<file path="src/rtl/qpu_dtcm_mport_ctrl_pkg.sv">
// qpu_dtcm_mport_ctrl_pkg: shared DTCM port-controller constants and helpers
package qpu_dtcm_mport_ctrl_pkg;
  localparam int QPU_DTCM_NP = 2;
  localparam int QPU_DTCM_DW = 32;
  localparam int QPU_DTCM_AW = 16;
  localparam int QPU_DTCM_DEPTH = 4096;
  localparam int QPU_DTCM_RAW = 12;
  function automatic int aw_lsb(input int dw);
    return $clog2(dw / 8);
  endfunction
endpackage

</file>
<file path="src/rtl/qpu_dtcm_mport_ctrl_arb.sv">
// qpu_dtcm_mport_ctrl_arb: round-robin one-hot arbiter, pointer moves past the winner on handshake
module qpu_dtcm_mport_ctrl_arb #(
  parameter int NP = 2,
  parameter int IW = 1
) (
  input  logic          clk,
  input  logic          rst_n,
  input  logic [NP-1:0] req_i,
  input  logic          hs_i,
  output logic [NP-1:0] gnt_o,
  output logic [IW-1:0] idx_o
);
  logic [IW-1:0] prio_q, prio_d, k;
  // scan from the farthest port back to the pointer so the closest requester wins
  always_comb begin
    idx_o = '0;
    k = '0;
    for (int i = NP - 1; i >= 0; i--) begin
      k = IW'((int'(prio_q) + i) % NP);
      if (req_i[k]) idx_o = k;
    end
    gnt_o = |req_i ? NP'(1) << idx_o : '0;
    prio_d = hs_i ? IW'((int'(idx_o) + 1) % NP) : prio_q;
  end
  // priority pointer, port 0 first after reset
  always_ff @(posedge clk or negedge rst_n)
    if (!rst_n) prio_q <= '0;
    else prio_q <= prio_d;
endmodule

</file>
<file path="src/rtl/qpu_dtcm_mport_ctrl.sv">
// qpu_dtcm_mport_ctrl: multi-port ICB front end for a single-port DTCM SRAM with gated RAM clock
module qpu_dtcm_mport_ctrl
  import qpu_dtcm_mport_ctrl_pkg::*;
#(
  parameter int NP = QPU_DTCM_NP,
  parameter int DW = QPU_DTCM_DW,
  parameter int AW = QPU_DTCM_AW,
  parameter int DEPTH = QPU_DTCM_DEPTH,
  parameter int RAW = QPU_DTCM_RAW
) (
  input  logic               clk,
  input  logic               rst_n,
  input  logic               tcm_cgstop,
  input  logic               test_mode,
  input  logic [NP-1:0]      i_icb_cmd_valid,
  output logic [NP-1:0]      i_icb_cmd_ready,
  input  logic [NP-1:0]      i_icb_cmd_read,
  input  logic [NP*AW-1:0]   i_icb_cmd_addr,
  input  logic [NP*DW-1:0]   i_icb_cmd_wdata,
  input  logic [NP*DW/8-1:0] i_icb_cmd_wmask,
  output logic [NP-1:0]      i_icb_rsp_valid,
  input  logic [NP-1:0]      i_icb_rsp_ready,
  output logic [DW-1:0]      i_icb_rsp_rdata,
  output logic               i_icb_rsp_err,
  output logic               ram_cs,
  output logic               ram_we,
  output logic [RAW-1:0]     ram_addr,
  output logic [DW/8-1:0]    ram_wem,
  output logic [DW-1:0]      ram_din,
  input  logic [DW-1:0]      ram_dout,
  output logic               clk_ram,
  output logic               ctrl_active
);
  localparam int MW = DW / 8;
  localparam int AW_LSB = aw_lsb(DW);
  localparam int IW = NP > 1 ? $clog2(NP) : 1;
  logic [NP-1:0] gnt, owner_q, owner_d;
  logic [IW-1:0] gidx;
  logic [AW-1:0] sel_addr;
  logic outstanding_q, outstanding_d, err_q, err_d, rd_q, rd_d;
  logic rsp_hs, can_accept, accept, oob, sel_read, clk_en, clk_en_lat;
  qpu_dtcm_mport_ctrl_arb #(.NP(NP), .IW(IW)) u_arb (
    .clk   (clk),
    .rst_n (rst_n),
    .req_i (i_icb_cmd_valid),
    .hs_i  (accept),
    .gnt_o (gnt),
    .idx_o (gidx)
  );
  assign sel_addr = i_icb_cmd_addr[gidx*AW +: AW];
  assign sel_read = i_icb_cmd_read[gidx];
  assign oob = (32'(sel_addr) >> AW_LSB) >= 32'(DEPTH);
  assign rsp_hs = outstanding_q & |(owner_q & i_icb_rsp_ready);
  assign can_accept = rst_n & (~outstanding_q | rsp_hs);
  assign i_icb_cmd_ready = gnt & {NP{can_accept}};
  assign accept = can_accept & |gnt;
  assign ram_cs = accept & ~oob;
  assign ram_we = ram_cs & ~sel_read;
  assign ram_addr = sel_addr[AW_LSB +: RAW];
  assign ram_wem = ram_we ? i_icb_cmd_wmask[gidx*MW +: MW] : '0;
  assign ram_din = i_icb_cmd_wdata[gidx*DW +: DW];
  assign i_icb_rsp_valid = owner_q & {NP{outstanding_q}};
  assign i_icb_rsp_err = outstanding_q & err_q;
  assign i_icb_rsp_rdata = (outstanding_q & rd_q & ~err_q) ? ram_dout : '0;
  assign ctrl_active = |i_icb_cmd_valid | outstanding_q;
  // a new accept replaces the response slot; otherwise it empties on handshake
  always_comb begin
    outstanding_d = accept | (outstanding_q & ~rsp_hs);
    owner_d = accept ? gnt : owner_q;
    err_d = accept ? oob : err_q;
    rd_d = accept ? sel_read : rd_q;
  end
  // response slot registers
  always_ff @(posedge clk or negedge rst_n)
    if (!rst_n) begin
      outstanding_q <= 1'b0;
      owner_q <= '0;
      err_q <= 1'b0;
      rd_q <= 1'b0;
    end else begin
      outstanding_q <= outstanding_d;
      owner_q <= owner_d;
      err_q <= err_d;
      rd_q <= rd_d;
    end
  assign clk_en = ram_cs | tcm_cgstop | test_mode;
  // enable latch is transparent only while clk is low so the gated clock cannot glitch
  always_latch
    if (!clk) clk_en_lat <= clk_en;
  assign clk_ram = clk & clk_en_lat;
endmodule

</file>
<file path="config.mk">
export PLATFORM = asap7
export DESIGN_NAME = qpu_dtcm_mport_ctrl
export DESIGN_NICKNAME = d
export VERILOG_FILES = /design/src/rtl/qpu_dtcm_mport_ctrl_pkg.sv /design/src/rtl/qpu_dtcm_mport_ctrl_arb.sv /design/src/rtl/qpu_dtcm_mport_ctrl.sv
export SDC_FILE = /design/constraint.sdc
export NUM_CORES = 1
export LEC_CHECK = 0
export BUFFER_PORTS_ARGS = -buffer_cell BUFx2_ASAP7_75t_R
export CAP_MARGIN = 20
export CORE_ASPECT_RATIO = 0.9
export CORE_MARGIN = 2
export CORE_UTILIZATION = 32
export CORNER = WC
export CTS_BUF_LIST = BUFx4_ASAP7_75t_R
export DETAILED_ROUTE_END_ITERATION = 10
export PLACE_DENSITY = 0.85
export SLEW_MARGIN = 10
export SYNTH_ARGS = -nofsm -noshare
export SYNTH_HDL_FRONTEND = slang
export SYNTH_SLANG_ARGS = --single-unit
</file>
<file path="constraint.sdc">
# times in ps, capacitances in fF
create_clock -name clk -period 470 [get_ports clk]
set_input_delay 94 -clock clk [delete_from_list [all_inputs] [get_ports clk]]
set_output_delay 94 -clock clk [all_outputs]
set_load 2 [all_outputs]
</file>
# --- Word-level counts from Yosys, hierarchy flattened ---
# Index checks and enable logic that the tools add are counted.
op_classes:
  n_reduce_logical: 3
  bitwise_logic: 23
  order_cmp: 4
  shift: 4
  add_sub_neg: 2
  mux: 12
op_table:
  columns: ["operator", "n"]
  rows:
  - ["$shiftx 64x7->32", 1]
  - ["$mux 32", 1]
  - ["$shiftx 32x6->16", 1]
  - ["$ge 14x13->1 const B", 1]
  - ["$and 1x1->1", 10]
  - ["$mux 1", 9]
  - ["$shiftx 8x4->4", 1]
  - ["$and 2x2->2", 3]
  - ["$lt 1x2->1 const B", 3]
  - ["$reduce_or 2->1", 3]
  - ["$not 1->1", 5]
  - ["$or 1x1->1", 5]
  - ["$mux 4", 1]
  - ["$add 1x1->1 const B", 2]
  - ["$mux 2", 1]
  - ["$shl 1x1->2 const A", 1]
totals:
  word_cells: 54
  in_bits: 146
  register_bits: 6
  out_inout_bits: 89
  latchBits: 1

# --- Longest topological paths before layout ---
# Gate-level depths: netlist (run 1).
depth:
  depth_word: 13
  ltp_mapped: 6
  depth_no_buf: 4

# --- Modules after synthesis ---
# Synthesis (run 1) repeated with hierarchy kept, for this count alone.
unflattened:
  cells_unflattened: 201
  hier_area_um2: 19.639
by_module_without_submodules:
  columns: ["mod", "area_per_inst_um2", "cells_per_inst", "seq_area_each_um2", "n_inst"]
  rows:
  - ["qpu_dtcm_mport_ctrl", 18.546, 191, 1.895, 1]
  - ["qpu_dtcm_mport_ctrl_arb", 1.094, 10, 0.379, 1]

==> flow_metrics.tcl, run 1 <==
set metrics [dict create \
    fp.dieH_um 11.3 \
    whs_ps 16.3 \
    viasPerCell 6.18 \
    cap_violations 0 \
    netlist_instances 197 \
    synth_compound_gate_area_share 0.281 \
    grt_overflow 0 \
    antenna_left 0 \
    worstPathArrival_ps 513 \
    port_buffers 230 \
    ys_types 20 \
    combPwrFrac 0.723 \
    fin_nets 590 \
    syn_area_sq_um 19.1 \
    yosysWarnings 1 \
    drc 0 \
    grt_most_used_layer "M2" \
    synthDominantCellAreaShare 0.238 \
    path_class "latch to output pin" \
    slew_viol_final 0 \
    use_m2 0.177 \
    wl_per_cell_um 2.44 \
    die_area_sq_um 138 \
    ios 235 \
    rsz0062_at_grt "yes" \
    total_power_uw 215 \
    cp-start-kind "latch" \
    cts_tree "built" \
    p_int_uw 126 \
    insertion_delay_ps 99 \
    synth_comb_area_leader "simple AND/OR/NAND/NOR gates" \
    critPathRequiredTime_ps 376 \
    fp.coreArea_sq_um 56.5 \
    grt_max_degree 30 \
    place.gp.congestion 0.571 \
    avgSynthCellArea_sq_um 0.0970 \
    power_switching_share 0.409 \
    violations "setup timing" \
    first_iter_violations 76 \
    drtPass1Iterations 4 \
    syn2layout_area_growth_pct 106 \
    num-fill-cells 337 \
    drt-total-wl_um 1210 \
    synth-seq-cells 7 \
    dpl_cell_area_sq_um 37.6 \
    synthSimpleGateAreaFrac 0.485 \
    grt_usage 0.102 \
    diodes 0 \
    grt_pass1_wl_um 1740 \
    p_leak_nw 559 \
    finalWorstSetupSlack_ps -137 \
    dpl.hpwl_um 1060 \
    initial_core_util 0.338 \
    p_per_area_mw_per_mm2 5450 \
    p_switching_uw 87.9 \
    utilization 0.697 \
    synth_top_cells_by_area "AND3x1 (24%), AO21x1 (22%), AND2x2 (16%)" \
    clkTransAtPathRegs_ps 20 \
    relSlewSlack 0.660 \
    outcome "complete, but fails checks" \
    synthAdderAreaFrac 0 \
    seq_power_share 0.123 \
    vias 3057 \
    row_count 26 \
    worstPathMaxFanout 1 \
    final-setup-viol-count 86 \
    hold_violations 0 \
    hp-class "primary input to asynchronous set/reset pin" \
    m3_usage 0.163 \
    p_clk_frac 0.154 \
    skew_ps 2.25 \
    worst_pin_slew_ps 109 \
    post-synth-top-area-cell "AND3x1" \
    ir_drop_uv 1350 \
    die_w_um 12.1 \
    globalRoutem4Util 0.101 \
    crit_path_end_kind "output pin" \
    synth-xor-area-share 0 \
    drive_gt1_frac 0.695 \
    grt_pass1_vias 2985 \
    design_area_sq_um 39.4 \
]
synthesized netlist by cell type (all sizes together):
master,number
INV,6
AND3,52
TIEHI,1
DFFASRHQN,6
AO21,49
AND4,6
DLL,1
OR3,3
AND2,34
BUF,21
AOI21,4
OA211,2
NOR2,5
NAND2,4
OAI21,1
AO221,1
OA21,1
power by group through the flow:
stage / registers, mW / logic (mW) / clock network [mW]
after global placement: 0.0267 / 0.145 / 0.00443
after floorplan: 0.0284 / 0.0861 / 0.00278
final: 0.0264 / 0.155 / 0.0330
after detailed placement: 0.0269 / 0.147 / 0.00443
after global routing: 0.0270 / 0.163 / 0.0349
after CTS: 0.0267 / 0.155 / 0.0331
worst paths after layout:
| check | startpoint | end | slack (ps) | depth (start not counted) |
|---|---|---|---|---|
| worst max-delay path | clk_en_lat | clk_ram | -137 | 3 |
| worst min-delay path | rst_n | owner_q[1] | 16 | 2 |
| worst max register to register | owner_q[1] | clk_en_lat | 0 | 4 |
| worst min register to register | rd_q | rd_q | 88 | 1 |
| max in group asynchronous | rst_n | rd_q | 435 | 2 |
| min in group clk | test_mode | clk_en_lat | 40 | 2 |
metrics by stage:
step | std cells | worst slack, ps | TNS (ps)
6_report | 495 | -137 | -3266
5_1_grt | 495 | -149 | -4635
3_3_place_gp | 482 | -52.2 | -52.2
2_1_floorplan | 202 | -22.3 | -22.3
3_5_place_dp | 482 | -51.3 | -51.3
4_1_cts | 494 | -135 | -2882
worst max-delay path: stages (launching register included):
cell	delay [ps]
DLLx1	0
DLLx1	40
AND2x2	33
BUFx6f	26
per-layer routing:
| metal | part of all wire | vias to the layer above | routed length (um) |
|---|---|---|---|
| M6 | 0 | 0 | 0 |
| M2 | 0.30 | 1425 | 363 |
| M3 | 0.36 | 344 | 430 |
| M1 | - | 1177 | - |
| M5 | 0.12 | 0 | 149 |
| M4 | 0.22 | 111 | 264 |
| M7 | 0 | - | 0 |
logic make-up after synthesis:
| logic type | after synthesis |
|---|---|
| AND/OR/NAND/NOR | 104 |
| AO/OA/AOI/OAI | 58 |
| buffers and inverters | 27 |
| flip-flops | 6 |
| latches | 1 |
| other | 1 |
cell type report:
class,count,area (sq um),area share
repair buffers,254,19.2,0.489
multi-input cells,162,14.8,0.375
flip-flops and latches,7,2.49,0.0633
well taps,52,1.52,0.0385
clock buffers,7,0.758,0.0193
inverters,6,0.277,0.00704
tie cells,6,0.262,0.00667
clock inverters,1,0.0583,0.00148
registers in the layout (all words and copies together) (netlist names):
signal,flops
clk_en_lat,1
rd_q,1
owner_q,2
err_q,1
u_arb.prio_q,1
outstanding_q,1
cell usage in the layout (no fill, tap or decap):
cell and instances:
AND2x2 34, AND3x1 51, AND3x4 1, AND4x2 6, AO21x1 49, AO221x2 1, AOI21x1 4, BUFx12f 1
BUFx2 242, BUFx3 4, BUFx4 6, BUFx5 1, BUFx6f 7, DFFASRHQNx1 6, DLLx1 1, INVx1 5
INVx2 2, NAND2x1 4, NOR2x1 5, OA211x2 2, OA21x2 1, OAI21x1 1, OR3x1 3, TIEHIx1 6
timing repair:
item,in CTS,in global routing
resized for setup,20,0
setup buffers,1,1
hold buffers,1,0
hold endpoints to repair,6,0
cloned,3,0
setup endpoints to repair,86,86
pin swaps,1,0
Note: power is estimated with default switching activity, not from simulation.
==> inputs of run 2 (changes only) <==
Settings changed: BUFFER_PORTS_ARGS -buffer_cell BUFx2_ASAP7_75t_R to -buffer_cell BUFx3_ASAP7_75t_R, CTS_CLUSTER_DIAMETER set to 5.
==> run 2 against run 1 <==
The run still ends with setup timing unresolved. Final cell count rose by 2.0%. Die area did not move. Total power rose by 31%. Sequential power barely moved.
==> flow_metrics.tcl, run 2 (synthesis gave the netlist of run 1 again) <==
set metrics [dict create \
    crit_path_max_incr_delay_ps 40 \
    port_buffers 230 \
    final_common_cell "BUFx3" \
    p_clk_frac 0.118 \
    relSlewSlack 0.695 \
    total_power_uw 282 \
    path_class "latch to output pin" \
    clkTransAtPathRegs_ps 21 \
    violations "setup timing" \
    drtPass1Iterations 4 \
    hold_violations 0 \
    seq_area_sq_um 2.49 \
    combPwrFrac 0.788 \
    viasPerCell 6.74 \
    power_switching_share 0.373 \
    fin_nets 600 \
    reg2regPathDepth 4 \
    initial_core_util 0.338 \
    ios 235 \
    crit_chain "DLLx1 -> AND2x2 -> BUFx6f" \
    path_depth 3 \
    row_count 26 \
    worstPathArrival_ps 521 \
    multi_input_area_sq_um 16.7 \
    grt_overflow 0 \
    cp_top_family "latches" \
    cts_tree "built" \
    syn2layout_area_growth_pct 158 \
    insertion_delay_ps 100 \
    utilization 0.872 \
    critPathRequiredTime_ps 376 \
    largest_reg_flops 2 \
    skew_ps 2.21 \
    antenna_left 0 \
    p_per_area_mw_per_mm2 5710 \
    final-setup-viol-count 86 \
    drt-total-wl_um 1520 \
    diodes 0 \
    cp-start-kind "latch" \
    vias 3404 \
    largest-register "owner_q" \
    dpl.hpwl_um 1090 \
    slew_viol_final 0 \
    grt_max_degree 28 \
    die_area_sq_um 138 \
    ir_drop_uv 1870 \
    hp-class "primary input to asynchronous set/reset pin" \
    grt_pass1_vias 2997 \
    wl_per_cell_um 3.00 \
    crit_path_end_kind "output pin" \
    seq_power_share 0.095 \
    p_leak_nw 938 \
    cap_violations 0 \
    die_w_um 12.1 \
    fp.coreArea_sq_um 56.5 \
    num-fill-cells 223 \
    whs_ps 9.39 \
    place.gp.congestion 0.560 \
    grt_pass1_wl_um 1830 \
    dr_wl_m4_um 310 \
    outcome "complete, but fails checks" \
    critical_path_buf_inv_count 1 \
    layout_common_cells "BUFx3 (196), AND3x1 (51), AO21x1 (49)" \
    crit_slowest_cell "DLLx1" \
    worst_pin_slew_ps 97.6 \
    grt_usage 0.110 \
    wl_m2_um 425 \
    drive_gt1_frac 0.709 \
    worstPathMaxFanout 1 \
    first_iter_violations 115 \
    fp.dieH_um 11.3 \
    p_switching_uw 105 \
    dr_wl_m3_um 627 \
    drc 0 \
    p_int_uw 176 \
    finalWorstSetupSlack_ps -145 \
    rsz0062_at_grt "yes" \
]
[run 2: layout make-up]
cell class                      count  share of cell area
Timing Repair Buffer              264               0.551
Multi-Input combinational cell    162               0.340
Sequential cell                     7              0.0506
Tap cell                           52              0.0308
Clock buffer                        7              0.0154
Inverter                            6             0.00592
Tie cell                            6             0.00533
Clock inverter                      1             0.00118
[run 2: what timing repair did]
item                       in CTS  in global routing
hold endpoints to repair        6                  0
setup buffers                   3                 11
hold buffers                    1                  0
gates cloned                    3                  4
gates resized for setup        43                 78
setup endpoints to repair      85                 86
pin swaps                       1                 42
[run 2: power groups by stage]
stage	Combinational, mW	Clock [mW]	Sequential [mW]
finish	0.222	0.0331	0.0267
global route	0.229	0.0345	0.0272
CTS	0.178	0.0329	0.0264
detailed placement	0.161	0.00510	0.0275
global placement	0.159	0.00510	0.0273
floorplan	0.0861	0.00278	0.0284
[run 2: final timing paths]
kind | startpoint | to | slack [ps]
max in group asynchronous | rst_n | owner_q[0] | 446
min in group clk | test_mode | clk_en_lat | 38
worst max-delay path | clk_en_lat | clk_ram | -145
worst min register to register | rd_q | rd_q | 89
worst max register to register | u_arb.prio_q | clk_en_lat | 0
worst min-delay path | rst_n | rd_q | 9
[run 2: per-layer routing]
layer	global-route usage	vias to the layer above	share of wire
M1	-	1197	-
M2	0.186	1666	0.28
M3	0.180	416	0.41
M4	0.112	125	0.20
M6	0	0	0
M7	0	-	0
M5	0.0743	0	0.10
[run 2: per-stage QoR]
stage	instance area [sq um]	setup TNS (ps)	cells	worst slack (ps)
floorplan	19.3	-22.3	202	-22.3
global route	49.3	-3904	505	-156
CTS	43.6	-2348	490	-137
finish	49.3	-2997	505	-145
global placement	40.6	-34.5	476	-34.5
detailed placement	40.6	-34.2	476	-34.2
==> inputs of run 3 (changes only) <==
--- a/config.mk
+++ b/config.mk
@@ -11,3 +11,3 @@
 export CORE_MARGIN = 2
-export CORE_UTILIZATION = 32
+export CORE_UTILIZATION = 34
 export CORNER = WC
@@ -16,3 +16,4 @@
 export DETAILED_ROUTE_END_ITERATION = 10
-export PLACE_DENSITY = 0.85
+export PLACE_DENSITY = 0.89
+export SETUP_SLACK_MARGIN = 10.0
 export SLEW_MARGIN = 10
==> constraint.sdc (replaced) <==
# times in ps, capacitances in fF
create_clock -name clk -period 780 [get_ports clk]
set_input_delay 78 -clock clk [delete_from_list [all_inputs] [get_ports clk]]
set_output_delay 78 -clock clk [all_outputs]
set_load 2 [all_outputs]
==> run 3 against run 2 <==
Clock-buffer cell count grew 1. Combinational power decreased by 57%. Sequential share of layout area up 1.1 points. Largest power group unchanged. Non-clock buffer count shrank 26. Hold slack improved by 14 ps. Critical path type unchanged. Utilization fell by 10 points. Critical endpoint unchanged. The flow now finishes without violations. Global-route usage increased by 0.079 points.
==> flow_metrics.tcl, run 3 (synthesis gave the netlist of run 1 again) <==
set metrics [dict create \
    critPathRequiredTime_ps 702 \
    cts_resized 0 \
    crit_slowest_cell "DLLx1" \
    worstPathArrival_ps 636 \
    critical_path_buf_inv_count 1 \
    hp-class "primary input to latch" \
    path_depth 2 \
    critPathLaunch "clk_en_lat" \
    p_per_area_mw_per_mm2 3230 \
    rrSetupSlack_ps 82 \
    cts_tree "built" \
    port_buffers 230 \
    rsz0062_at_grt "no" \
    insertion_delay_ps 98 \
    viasPerCell 6.42 \
    skew_ps 2.39 \
    initial_core_util 0.361 \
    cp_top_family "latches" \
    crit_chain "AND2x2 -> BUFx3" \
    reg2regPathDepth 4 \
    finalSetupTns_ps 0 \
    place.gp.congestion 0.535 \
    vias 3064 \
    crit_path_max_incr_delay_ps 68 \
    crit_path_end_kind "output pin" \
    dr_wl_m3_um 462 \
    drc 0 \
    layout_common_cells "BUFx3 (231), AND3x1 (52), AO21x1 (49)" \
    postCtsSetupBuffers 0 \
    layout.cells.non_filler 477 \
    reg2reg_to "clk_en_lat" \
    drive_gt1_frac 0.681 \
    path_class "latch to output pin" \
    dp.cells 468 \
    ios 235 \
    slew_viol_final 0 \
    fp.coreArea_sq_um 52.9 \
    antenna_left 0 \
    fin_nets 574 \
    die_area_sq_um 132 \
    final-setup-viol-count 0 \
    first_iter_violations 128 \
    final_common_cell "BUFx3" \
    row_count 25 \
    grt_pass1_vias 2841 \
    worst_pin_slew_ps 178 \
    drt-total-wl_um 1290 \
    largest_reg_flops 2 \
    hold_violations 0 \
    syn2layout_area_growth_pct 113 \
    worstPathMaxFanout 1 \
    drtPass1Iterations 4 \
    cp-start-kind "latch" \
    clkTransAtPathRegs_ps 21 \
    relSlewSlack 0.444 \
    cap_violations 0 \
    wl_m2_um 373 \
    diodes 0 \
    fp.dieH_um 11.1 \
    grt_usage 0.111 \
    num-fill-cells 318 \
    outcome "finished, final reports clean" \
    crit_path_end "clk_ram" \
    grt_max_degree 51 \
    r2r_start "owner_q[0]" \
    postCtsHoldBufs 2 \
    die_w_um 11.9 \
    largest-register "owner_q" \
    wl_per_cell_um 2.70 \
    dr_wl_m4_um 296 \
    dpl.hpwl_um 1130 \
    p_leak_nw 639 \
    ir_drop_uv 1210 \
    grt_pass1_wl_um 1790 \
    grt_overflow 0 \
]
[run 3: through the flow]
| stage | total power [mW] | instance area (sq um) | hold slack, ps | utilization | worst slack (ps) |
|---|---|---|---|---|---|
| after floorplan | 0.0708 | 19.3 | 49.8 | - | 59.5 |
| after global placement | 0.113 | 39.8 | 75.2 | 0.753 | 77.9 |
| after detailed placement | 0.114 | 39.8 | 75.7 | 0.753 | 71.2 |
| after CTS | 0.132 | 40.6 | 22.5 | 0.769 | 66.6 |
| after global routing | 0.136 | 40.6 | 21.5 | 0.769 | 60.5 |
| final | 0.131 | 40.6 | 22.9 | 0.769 | 66.3 |
[run 3: layout make-up]
class / instances / area, sq um / share of cell area
timing repair buffer: 238 / 20.7 / 0.510
multi-input combinational: 162 / 14.6 / 0.360
sequential: 7 / 2.49 / 0.0614
tap: 50 / 1.46 / 0.0359
clock buffer: 8 / 0.802 / 0.0197
inverter: 6 / 0.277 / 0.00682
tie: 6 / 0.262 / 0.00646
[run 3: power breakdown]
group / internal (mW) / switching (mW) / leakage (nW)
combinational: 0.0511 / 0.0428 / 607
sequential: 0.0134 / 0.00335 / 17.7
clock: 0.0145 / 0.00565 / 14.4
total: 0.0789 / 0.0518 / 639
[run 3: how the worst min path moves through the flow]
stage | startpoint | to | depth (start not counted)
detailed placement | rst_n | outstanding_q | 1
floorplan | rst_n | err_q | 0
global placement | rst_n | u_arb.prio_q | 1
CTS | tcm_cgstop | clk_en_lat | 2
global route | tcm_cgstop | clk_en_lat | 2
finish | tcm_cgstop | clk_en_lat | 2
[run 3: metal layers]
| metal | vias up | global-route usage | part of all wire |
|---|---|---|---|
| M3 | 351 | 0.176 | 0.36 |
| M1 | 1145 | - | - |
| M2 | 1451 | 0.197 | 0.29 |
| M6 | 0 | 0 | 0 |
| M5 | 0 | 0.0730 | 0.12 |
| M7 | - | 0 | 0 |
| M4 | 117 | 0.111 | 0.23 |
